File: src/rtl/uop_sequencer_pkg.sv
`default_nettype none
// ============================================================================
// Module   : uop_sequencer_pkg
// Purpose  : Shared core definitions: micro-op width, field offsets, and
//            uop_count encodings.
// Revision : 1.0 - initial release
// ============================================================================
package uop_sequencer_pkg;

    localparam int UOP_W = 20;

    // Micro-op field offsets, consumed by execute
    localparam int c_alu_fn_hi    = 19;
    localparam int c_alu_fn_lo    = 16;
    localparam int c_carry_unmask = 15;
    localparam int c_ld           = 14;
    localparam int c_wr           = 13;
    localparam int c_wr_flags     = 12;
    localparam int c_dest_hi      = 11;
    localparam int c_dest_lo      = 8;
    localparam int c_wb_addr      = 7;
    localparam int c_sel_k        = 6;
    localparam int c_b_sel_hi     = 5;
    localparam int c_b_sel_lo     = 3;
    localparam int c_a_sel_hi     = 2;
    localparam int c_a_sel_lo     = 0;

    // uop_count encodings
    localparam logic [1:0] c_cnt_one     = 2'd0;
    localparam logic [1:0] c_cnt_two     = 2'd1;
    localparam logic [1:0] c_cnt_three   = 2'd2;
    localparam logic [1:0] c_cnt_illegal = 2'd3;

endpackage
`default_nettype wire

File: src/rtl/uop_sequencer.sv
`default_nettype none
// ============================================================================
// Module   : uop_sequencer
// Purpose  : Captures a decoded micro-op bundle and issues it one micro-op
//            per cycle to execute, with hold, flush and a retire counter.
// Revision : 1.0 - initial release
// ============================================================================
module uop_sequencer
    import uop_sequencer_pkg::*;
#(
    parameter int UOP_W  = uop_sequencer_pkg::UOP_W,
    parameter int CNT_W  = 2,
    parameter int PERF_W = 16
) (
    input  logic              clk,
    input  logic              a_rst,
    input  logic              hold,
    input  logic              flush,
    output logic              feed_req,
    input  logic              feed_ack,
    input  logic [UOP_W-1:0]  uop_0,
    input  logic [UOP_W-1:0]  uop_1,
    input  logic [UOP_W-1:0]  uop_2,
    input  logic [CNT_W-1:0]  uop_count,
    output logic [UOP_W-1:0]  uop_out,
    output logic              uop_valid,
    input  logic              exec_ready,
    output logic              last_uop,
    output logic              busy,
    output logic [PERF_W-1:0] retired
);

    logic [UOP_W-1:0]  r_slot0;
    logic [UOP_W-1:0]  r_slot1;
    logic [UOP_W-1:0]  r_slot2;
    logic [1:0]        r_idx;
    logic [1:0]        r_rem;
    logic              r_booted;
    logic [PERF_W-1:0] r_retired;

    logic              w_accept;
    logic              w_capture;
    logic [1:0]        w_cnt_eff;
    logic [1:0]        w_load_rem;
    logic [UOP_W-1:0]  w_uop;

    always_comb begin
        w_uop = r_slot0;
        case (r_idx)
            2'd1:    w_uop = r_slot1;
            2'd2:    w_uop = r_slot2;
            default: w_uop = r_slot0;
        endcase
    end

    assign uop_out   = w_uop;
    assign uop_valid = (r_rem != 2'd0) & ~hold;
    assign last_uop  = (r_rem == 2'd1) & uop_valid;
    assign busy      = (r_rem != 2'd0);
    assign retired   = r_retired;
    assign w_accept  = uop_valid & exec_ready;

    // Lookahead on the final micro-op lets the next bundle land without a bubble
    assign feed_req  = r_booted & ~hold & ~flush &
                       ((r_rem == 2'd0) | ((r_rem == 2'd1) & w_accept));
    assign w_capture = feed_req & feed_ack;

    assign w_cnt_eff  = (uop_count[1:0] == c_cnt_illegal) ? c_cnt_three : uop_count[1:0];
    assign w_load_rem = w_cnt_eff + 2'd1;

    always_ff @(posedge clk or posedge a_rst) begin
        if (a_rst) begin
            r_slot0   <= '0;
            r_slot1   <= '0;
            r_slot2   <= '0;
            r_idx     <= 2'd0;
            r_rem     <= 2'd0;
            r_booted  <= 1'b0;
            r_retired <= '0;
        end else begin
            r_booted <= 1'b1;
            if (!hold) begin
                if (flush) begin
                    r_rem <= 2'd0;
                    r_idx <= 2'd0;
                end else if (w_capture) begin
                    r_rem <= w_load_rem;
                    r_idx <= 2'd0;
                    // Slots are filled in issue order, oldest in slot 0
                    case (w_cnt_eff)
                        c_cnt_three: begin
                            r_slot0 <= uop_2;
                            r_slot1 <= uop_1;
                            r_slot2 <= uop_0;
                        end
                        c_cnt_two: begin
                            r_slot0 <= uop_1;
                            r_slot1 <= uop_0;
                        end
                        default: begin
                            r_slot0 <= uop_0;
                        end
                    endcase
                end else if (w_accept) begin
                    r_rem <= r_rem - 2'd1;
                    r_idx <= r_idx + 2'd1;
                end

                if (!flush && w_accept && last_uop) begin
                    r_retired <= r_retired + 1'b1;
                end
            end
        end
    end

    // Simulation-only check on the illegal bundle size
    always @(posedge clk) begin
        if (!a_rst && w_capture) begin
            assert (uop_count[1:0] != c_cnt_illegal)
                else $error("uop_sequencer: uop_count=3 captured, issued as three micro-ops");
        end
    end

endmodule
`default_nettype wire
File: config.mk
export PLATFORM = asap7
export DESIGN_NAME = uop_sequencer
export DESIGN_NICKNAME = d
export VERILOG_FILES = /design/src/rtl/uop_sequencer_pkg.sv /design/src/rtl/uop_sequencer.sv
export SDC_FILE = /design/constraint.sdc
export NUM_CORES = 1
export LEC_CHECK = 0
export BUFFER_PORTS_ARGS = -buffer_cell BUFx2_ASAP7_75t_R
export CORE_UTILIZATION = 61
export CORNER = BC
export DETAILED_ROUTE_END_ITERATION = 16
export PLACE_DENSITY = 0.87
export SYNTH_ARGS = -nofsm -noshare
export SYNTH_HDL_FRONTEND = slang
export SYNTH_SLANG_ARGS = --single-unit
export TNS_END_PERCENT = 10
File: constraint.sdc
# times in ps, capacitances in fF
create_clock -name clk -period 300 [get_ports clk]
set_input_delay 60 -clock clk [delete_from_list [all_inputs] [get_ports clk]]
set_output_delay 60 -clock clk [all_outputs]
set_load 0.5 [all_outputs]
==> out/results.tsv, run 1 <==
metric	value	unit
status	completed	
max_freq	3.42	GHz
die-area	169	um^2
relSlewSlack	0.447	
cts_setup_buffers	0	
via_per_inst	6.91	
netlist_area	73.8	um^2
core_area	118	um^2
dp_cells	809	
grt_start_max_net_pins	82	
detail_route.wl_per_cell	1.84	um
rows	40	
synthCells	569	
crit_start	r_idx[1]	
cts_resized	0	
r2r_cells	6	
drtIter0Drc	129	
cts_buffers	9	
synth_top_area_share	0.416	
cp_data_required_time	240	ps
ys_types	30	
start_util	0.624	
cp.arrival	233	ps
dp_hpwl	1070	um
wl_m4	188	um
finalHoldViolCount	0	
yosysWarnings	1	
nets	808	
path_clk_slew	19	ps
place.gp.congestion	0.547	
crit_path_end_kind	output pin	
grt_overflow	0	
synth_area_leader_cell	DFFASRHQNx1	
nFillCells	634	
grtUsagem2	0.241	
cts_buffer_depth	2	
io_buffers	107	
drive_above_1_share	0.352	
m4_usage	0.0318	
grt_pass1_vias	5471	
cts_hold_buf	0	
timing.max_cap.violations	0	
synthArstFlopShare	1.00	
drt-total-wl	1520	um
groute.usage.overall	0.112	
setup_tns	0	ps
layout.cells.non_filler	824	
num_antenna_cells	0	
synth_seq_cells	81	
drc	0	
critPathKind	flip-flop to output pin	
cts_tree	built	
reg2reg_from	r_rem[0]	
drtAntennaViolNets	0	
m2Wirelength	481	um
synth_top_flop_cell	DFFASRHQNx1	
worstPathMaxFanout	80	
ys_seq_area_frac	0.416	
r2r_slack	71	ps
slowest_delay	44	ps
vias	5697	
die_w	13.0	um
path_cells	BUFx6f, NAND2x1, OA211x2, AO21x1, BUFx2	
cts_htree_levels	3	
cp_slowest_cell	DFFASRHQNx1	
fin_crit_sh	0.976	
die_height	13.0	um
synth_area_leaders	DFFASRHQNx1, AO21x1, NAND2x1, OA21x2, AND2x2	
finalClockSkew	3.26	ps
dr_wl_m3	780	um
drv_slew	0	
grt_most_used_layer	M2	
io_pins	108	
setup_viol	0	
fin_crit	293	ps
start_kind	flip-flop	
p_per_area	15900	mW/mm^2
first_pass_iters	4	
insertion_delay	48	ps
rsz0062_at_grt	false	
syn_area_per_cell	0.130	um^2
holdCritPathClass	input port to async pin	
clock_sinks	81	
syn_to_final_growth	18.7	%
cts_root_buffer	BUFx4	
grt_pass1_wl	2460	um
r2r_end	r_slot1[12]	
power.leakage	0.0463	uW
use_m3	0.237	
peakVddDrop	9.76	mV
worstMarginPinSlew	177	ps
[layer usage]
layer / up-vias / part of all wire
M4: 82 / 0.12
M2: 3030 / 0.32
M1: 2157 / -
M7: - / 0
M6: 0 / 0
M5: 0 / 0.047
M3: 428 / 0.51
[registers in the layout, indices dropped and copies added, names as in the netlist]
| register | flops |
|---|---|
| r_slot1 | 20 |
| r_idx | 2 |
| r_slot0 | 20 |
| retired | 16 |
| r_booted | 1 |
| r_rem | 2 |
| r_slot2 | 20 |
[worst max-delay path: cells and delay by family, from the launching register on]
| kind | cells | cell delay, ps |
|---|---|---|
| flip-flops | 1 | 44 |
| buffers and inverters | 2 | 39 |
| AO/OA/AOI/OAI | 2 | 36 |
| AND/OR/NAND/NOR | 1 | 27 |
[how the worst max path moves through the flow]
stage	end	slack, ps	depth (start not counted)
2_1_floorplan	retired[12]	74	5
3_3_place_gp	retired[12]	52	6
3_5_place_dp	retired[12]	51	6
4_1_cts	uop_out[2]	19	4
5_1_grt	uop_out[9]	5	5
6_report	uop_out[9]	7	5
[power by group]
part           internal, uW  switching [uW]  total (uW)
logic                   304             218         522
clock network           152             137         290
registers               496            89.9         586
[cells in the mapped netlist (5+ instances only)]
cell type,number
OA21x2,43
INVx1,45
NOR2x1,44
OAI21x1,5
BUFx2,40
XNOR2x2,11
DFFASRHQNx1,81
AND2x2,44
NAND2x1,62
OA211x2,19
AO21x1,121
AND3x1,21
[layout make-up]
type	instances	area, um^2	area share
multi-input combinational	401	38.1	0.435
sequential	81	30.7	0.350
timing repair buffer	120	9.05	0.103
tie	82	3.59	0.0409
tap	80	2.33	0.0266
inverter	45	1.98	0.0226
clock buffer	14	1.81	0.0206
clock inverter	1	0.0729	0.000832
[layout by cell type (no fill, tap or decap), types with 3 or more instances in the layout]
cell type / count
AND2x2: 44
AND3x1: 21
AND5x1: 3
AO21x1: 121
BUFx2: 108
BUFx3: 11
BUFx4: 9
DFFASRHQNx1: 81
INVx1: 44
NAND2x1: 62
NOR2x1: 44
OA211x2: 19
OA21x2: 43
OAI21x1: 5
OR2x2: 3
OR3x1: 4
OR4x1: 4
OR4x2: 3
TIEHIx1: 82
XNOR2x2: 11
[logic make-up (layout without fill, tap and decap cells)]
kind of cell / after synthesis / in the layout / share of synthesized area
and+or+nand+nor: 195 / 195 / 0.238
buffers and inverters: 86 / 180 / 0.0673
DFF: 81 / 81 / 0.416
xor gates and xnor gates: 14 / 14 / 0.0308
other: 1 / 82 / 0.000592
AOI/OAI and AO/OA: 192 / 192 / 0.248
[through the flow]
stage	hold slack [ps]	cell area, um^2	utilization	worst slack, ps	power, uW
after global placement	39.7	85.8	0.725	51.9	1110
after CTS	26.6	87.7	0.741	18.9	1400
after global routing	24.6	87.7	0.741	5.44	1440
after floorplan	38.5	77.4	-	74.2	993
after detailed placement	40.3	85.8	0.725	51.2	1110
final	25.9	87.7	0.741	7.32	1400
No activity file was read; power rests on OpenSTA's default activity.
==> inputs of run 2 (changes only) <==
--- a/config.mk
+++ b/config.mk
@@ -5,11 +5,12 @@
 export SDC_FILE = /design/constraint.sdc
 export NUM_CORES = 1
 export LEC_CHECK = 0
+export ABC_AREA = 1
 export BUFFER_PORTS_ARGS = -buffer_cell BUFx2_ASAP7_75t_R
 export CORE_UTILIZATION = 61
 export CORNER = BC
 export DETAILED_ROUTE_END_ITERATION = 16
-export PLACE_DENSITY = 0.87
+export PLACE_DENSITY = 0.95
 export SYNTH_ARGS = -nofsm -noshare
 export SYNTH_HDL_FRONTEND = slang
 export SYNTH_SLANG_ARGS = --single-unit
==> out/results.tsv, run 2 <==
metric	value	unit
cts_buffer_depth	2	
dp_cells	799	
groute.usage.overall	0.120	
final_cell_mix	BUFx2, INVx1, AO21x1	
rsz0062_at_grt	false	
fin_crit_sh	0.947	
crit_path_end_kind	output pin	
regArea	30.7	um^2
syn_area_per_cell	0.133	um^2
synth_seq_cells	81	
top_regs	r_slot0 (20), r_slot1 (20), r_slot2 (20)	
ys_types	26	
cts_htree_levels	3	
start_util	0.622	
grt_pass1_vias	5590	
cts_root_buffer	BUFx4	
power.leakage	0.0414	uW
die_w	13.0	um
nets	798	
place.gp.congestion	0.534	
dp_hpwl	1190	um
dr_wl_m3	858	um
via_per_inst	6.98	
cp.arrival	224	ps
layout.cells.non_filler	814	
cts_tree	built	
clock_sinks	81	
setup_viol	0	
multi_input_comb_area	35.8	um^2
status	completed	
synth_top_flop_cell	DFFASRHQNx1	
num_antenna_cells	0	
ys_seq_area_frac	0.419	
cts_setup_buffers	0	
timing.max_cap.violations	0	
cp_data_required_time	240	ps
drtAntennaViolNets	0	
netlist_area	73.3	um^2
final_common_cell	BUFx2	
yosysWarnings	1	
setup_tns	0	ps
wl_m4	236	um
io_buffers	107	
worstMarginPinSlew	226	ps
final_util	0.743	
synthArstFlopShare	1.00	
grt_start_max_net_pins	82	
detail_route.wl_per_cell	1.98	um
core_area	118	um^2
synthTopCellsByCount	INVx1, AO21x1, DFFASRHQNx1	
start_kind	flip-flop	
drt-total-wl	1610	um
insertion_delay	48	ps
max_freq	3.52	GHz
cts_buffers	9	
finalClockSkew	3.09	ps
vias	5682	
p_per_area	22200	mW/mm^2
io_pins	108	
yosysMostFrequentCell	INVx1	
grt_pass1_wl	2590	um
critPathKind	flip-flop to output pin	
cts_hold_buf	0	
synth_area_leader_cell	DFFASRHQNx1	
syn_to_final_growth	19.5	%
worstPathMaxFanout	21	
path_clk_slew	18	ps
synth_area_leaders	DFFASRHQNx1, AO21x1, NOR2x1, OAI21x1, AND3x1	
synth_top_area_share	0.419	
relSlewSlack	0.293	
grt_overflow	0	
holdCritPathClass	input port to async pin	
peakVddDrop	12.3	mV
synthCells	553	
drv_slew	0	
nFillCells	548	
finalHoldViolCount	0	
die-area	168	um^2
fin_crit	284	ps
drtIter0Drc	81	
drc	0	
drive_above_1_share	0.223	
m2Wirelength	438	um
first_pass_iters	4	
die_height	13.0	um
timing.hold.ws	22.9	ps
rows	40	
==> run 2: final cells by class <==
cell class	instances	share of cell area
Multi-Input combinational cell	345	0.408
Sequential cell	81	0.351
Timing Repair Buffer	120	0.106
Inverter	91	0.0460
Tie cell	82	0.0410
Tap cell	80	0.0266
Clock buffer	14	0.0206
Clock inverter	1	0.000833
==> run 2: cells by family after synthesis <==
logic type                synth area share
other                             0.000597
AOI/OAI and AO/OA                    0.254
DFF                                  0.419
buffers and inverters               0.0937
and+or+nand+nor                      0.202
xor gates and xnor gates            0.0306
==> run 2: power by group <==
part / switching (uW) / internal, uW / total (uW)
sequential: 163 / 679 / 842
clock: 135 / 152 / 287
combinational: 377 / 439 / 816
total: 676 / 1270 / 1950
==> run 2: worst paths after layout <==
check | slack, ps | startpoint | cells past startpoint | to
max | 16 | r_idx[1] | 5 | uop_out[12]
min reg2reg | 39 | r_slot2[1] | 1 | r_slot2[1]
min | 23 | a_rst | 3 | r_slot0[6]
max in group asynchronous | 204 | a_rst | 3 | retired[12]
min in group clk | 28 | uop_0[5] | 3 | r_slot2[5]
max reg2reg | 50 | r_rem[0] | 8 | r_slot1[2]
==> run 2: repair_timing <==
| item | 4_1_cts | 5_1_grt |
|---|---|---|
| endpoints found under the hold margin | 0 | 0 |
| endpoints found under the setup margin | 1 | 0 |
| gates resized for setup | 1 | 0 |
==> run 2: layer usage <==
layer | up-vias | share of wire | global-route usage
M2 | 2976 | 0.27 | 0.240
M3 | 515 | 0.53 | 0.263
M7 | - | 0 | 0
M1 | 2104 | - | -
M4 | 87 | 0.15 | 0.0385
M5 | 0 | 0.047 | 0.0462
M6 | 0 | 0 | 0
==> run 2: stage by stage <==
step / area [um^2] / power (uW) / worst slack, ps
floorplan: 76.9 / 1440 / 93.4
global placement: 85.6 / 1630 / 50.8
detailed placement: 85.6 / 1660 / 44.4
CTS: 87.6 / 1940 / 17.2
global route: 87.6 / 2010 / 9.62
finish: 87.6 / 1950 / 15.9
==> run 2: critical path: stages, from the launching register on <==
cell and delay (ps):
DFFASRHQNx1 45, BUFx3 30, NOR2x1 21, NOR2x2 30, AO221x1 33, BUFx2 15
==> inputs of run 3 (changes only) <==
==> constraint.sdc (replaced) <==
# times in ps, capacitances in fF
create_clock -name clk -period 300 [get_ports clk]
set_input_delay 15 -clock clk [delete_from_list [all_inputs] [get_ports clk]]
set_output_delay 15 -clock clk [all_outputs]
set_load 0.5 [all_outputs]
==> out/results.tsv, run 3 (synthesis results as in run 2) <==
metric	value	unit
cts_htree_levels	3	
cts_root_buffer	BUFx4	
clock_sinks	81	
wl_m4	241	um
crit_path_end_kind	output pin	
die-area	168	um^2
finalHoldViolCount	0	
slowest_delay	47	ps
drt-total-wl	1790	um
cp.arrival	259	ps
path_clk_slew	19	ps
dr_wl_m3	975	um
worstMarginPinSlew	170	ps
p_per_area	21100	mW/mm^2
cts_tree	built	
crit_path_frequent_cell	NOR2x1	
peakVddDrop	11.9	mV
insertion_delay	49	ps
die_w	13.0	um
vias	6168	
syn_to_final_growth	25.9	%
relSlewSlack	0.470	
first_pass_iters	4	
detail_route.wl_per_cell	2.02	um
nets	869	
cp_data_required_time	285	ps
io_buffers	107	
start_kind	flip-flop	
holdCritPathClass	input port to flip-flop	
setup_viol	0	
crit_family	simple AND/OR/NAND/NOR gates	
cts_resized	0	
rows	40	
drv_slew	0	
cts_buffers	9	
max_freq	3.65	GHz
fin_crit	274	ps
grt_pass1_vias	6048	
drtAntennaViolNets	0	
m2Wirelength	483	um
grt_pass1_wl	2850	um
top_regs	r_slot0 (20), r_slot1 (20), r_slot2 (20)	
critPathKind	flip-flop to output pin	
worstPathMaxFanout	22	
grt_overflow	0	
r2r_slack	50	ps
timing.max_cap.violations	0	
drc	0	
via_per_inst	6.96	
place.gp.congestion	0.538	
setup_tns	0	ps
cts_buffer_depth	2	
fin_crit_sh	0.912	
cp_slowest_cell	NOR2x1	
drive_above_1_share	0.292	
start_util	0.622	
power.leakage	0.0438	uW
groute.usage.overall	0.133	
num_antenna_cells	0	
cp_num_buf_inv	3	
status	completed	
die_height	13.0	um
final_common_cell	BUFx2	
dp_hpwl	1170	um
drtIter0Drc	143	
rsz0062_at_grt	false	
power.total	1950	uW
finalClockSkew	3.22	ps
io_pins	108	
path_cells	BUFx3, INVx1, NOR2x1, NOR2x1, AO221x1, BUFx2	
core_area	118	um^2
final_cell_mix	BUFx2, INVx1, AO21x1	
grt_start_max_net_pins	47	
[run 3: worst min-delay path, stage by stage]
cell	delay (ps)
BUFx2	10
BUFx2	12
AO21x1	13
AO21x1	14
[run 3: final cells by class]
cell class	instances	area [um^2]
Clock buffer	12	1.40
Clock inverter	4	0.306
Fill cell	463	25.5
Inverter	91	4.02
Multi-Input combinational cell	345	35.7
Sequential cell	81	30.7
Tap cell	80	2.33
Tie cell	82	3.59
Timing Repair Buffer	191	14.2
[run 3: repair_timing]
action                    4_1_cts  5_1_grt
hold buffers                   73        1
hold endpoints to repair       64        1
setup buffers                   0        0
[run 3: worst paths after layout]
check / from / endpoint / cells past startpoint
worst max register to register: r_rem[0] / r_idx[0] / 9
worst max-delay path: r_idx[1] / uop_out[12] / 6
min in group asynchronous: a_rst / r_slot0[3] / 3
max in group asynchronous: a_rst / r_slot1[13] / 4
worst min register to register: r_slot2[5] / r_slot2[5] / 1
worst min-delay path: uop_2[3] / r_slot0[3] / 4
[run 3: where the power goes]
group          internal [uW]  switching, uW  leakage, uW
clock                    120            145      0.00132
combinational            453            387       0.0329
sequential               678            162      0.00965
[run 3: per-layer routing]
| layer | vias up | global-route usage | share of wire |
|---|---|---|---|
| M3 | 555 | 0.300 | 0.55 |
| M2 | 3265 | 0.258 | 0.27 |
| M7 | - | 0 | 0 |
| M5 | 4 | 0.0482 | 0.048 |
| M6 | 0 | 0 | 0 |
| M1 | 2247 | - | - |
| M4 | 97 | 0.0404 | 0.13 |
[run 3: per-stage QoR]
stage	util	cell area [um^2]	std cells	hold slack [ps]	setup slack [ps]
final	0.783	92.3	886	2.70	26.3
after global routing	0.783	92.3	886	1.61	21.2
after CTS	0.783	92.2	885	0.475	30.6
after detailed placement	0.723	85.2	796	33.0	61.3
after global placement	0.723	85.2	796	32.6	69.2
after floorplan	-	76.9	634	17.3	95.6
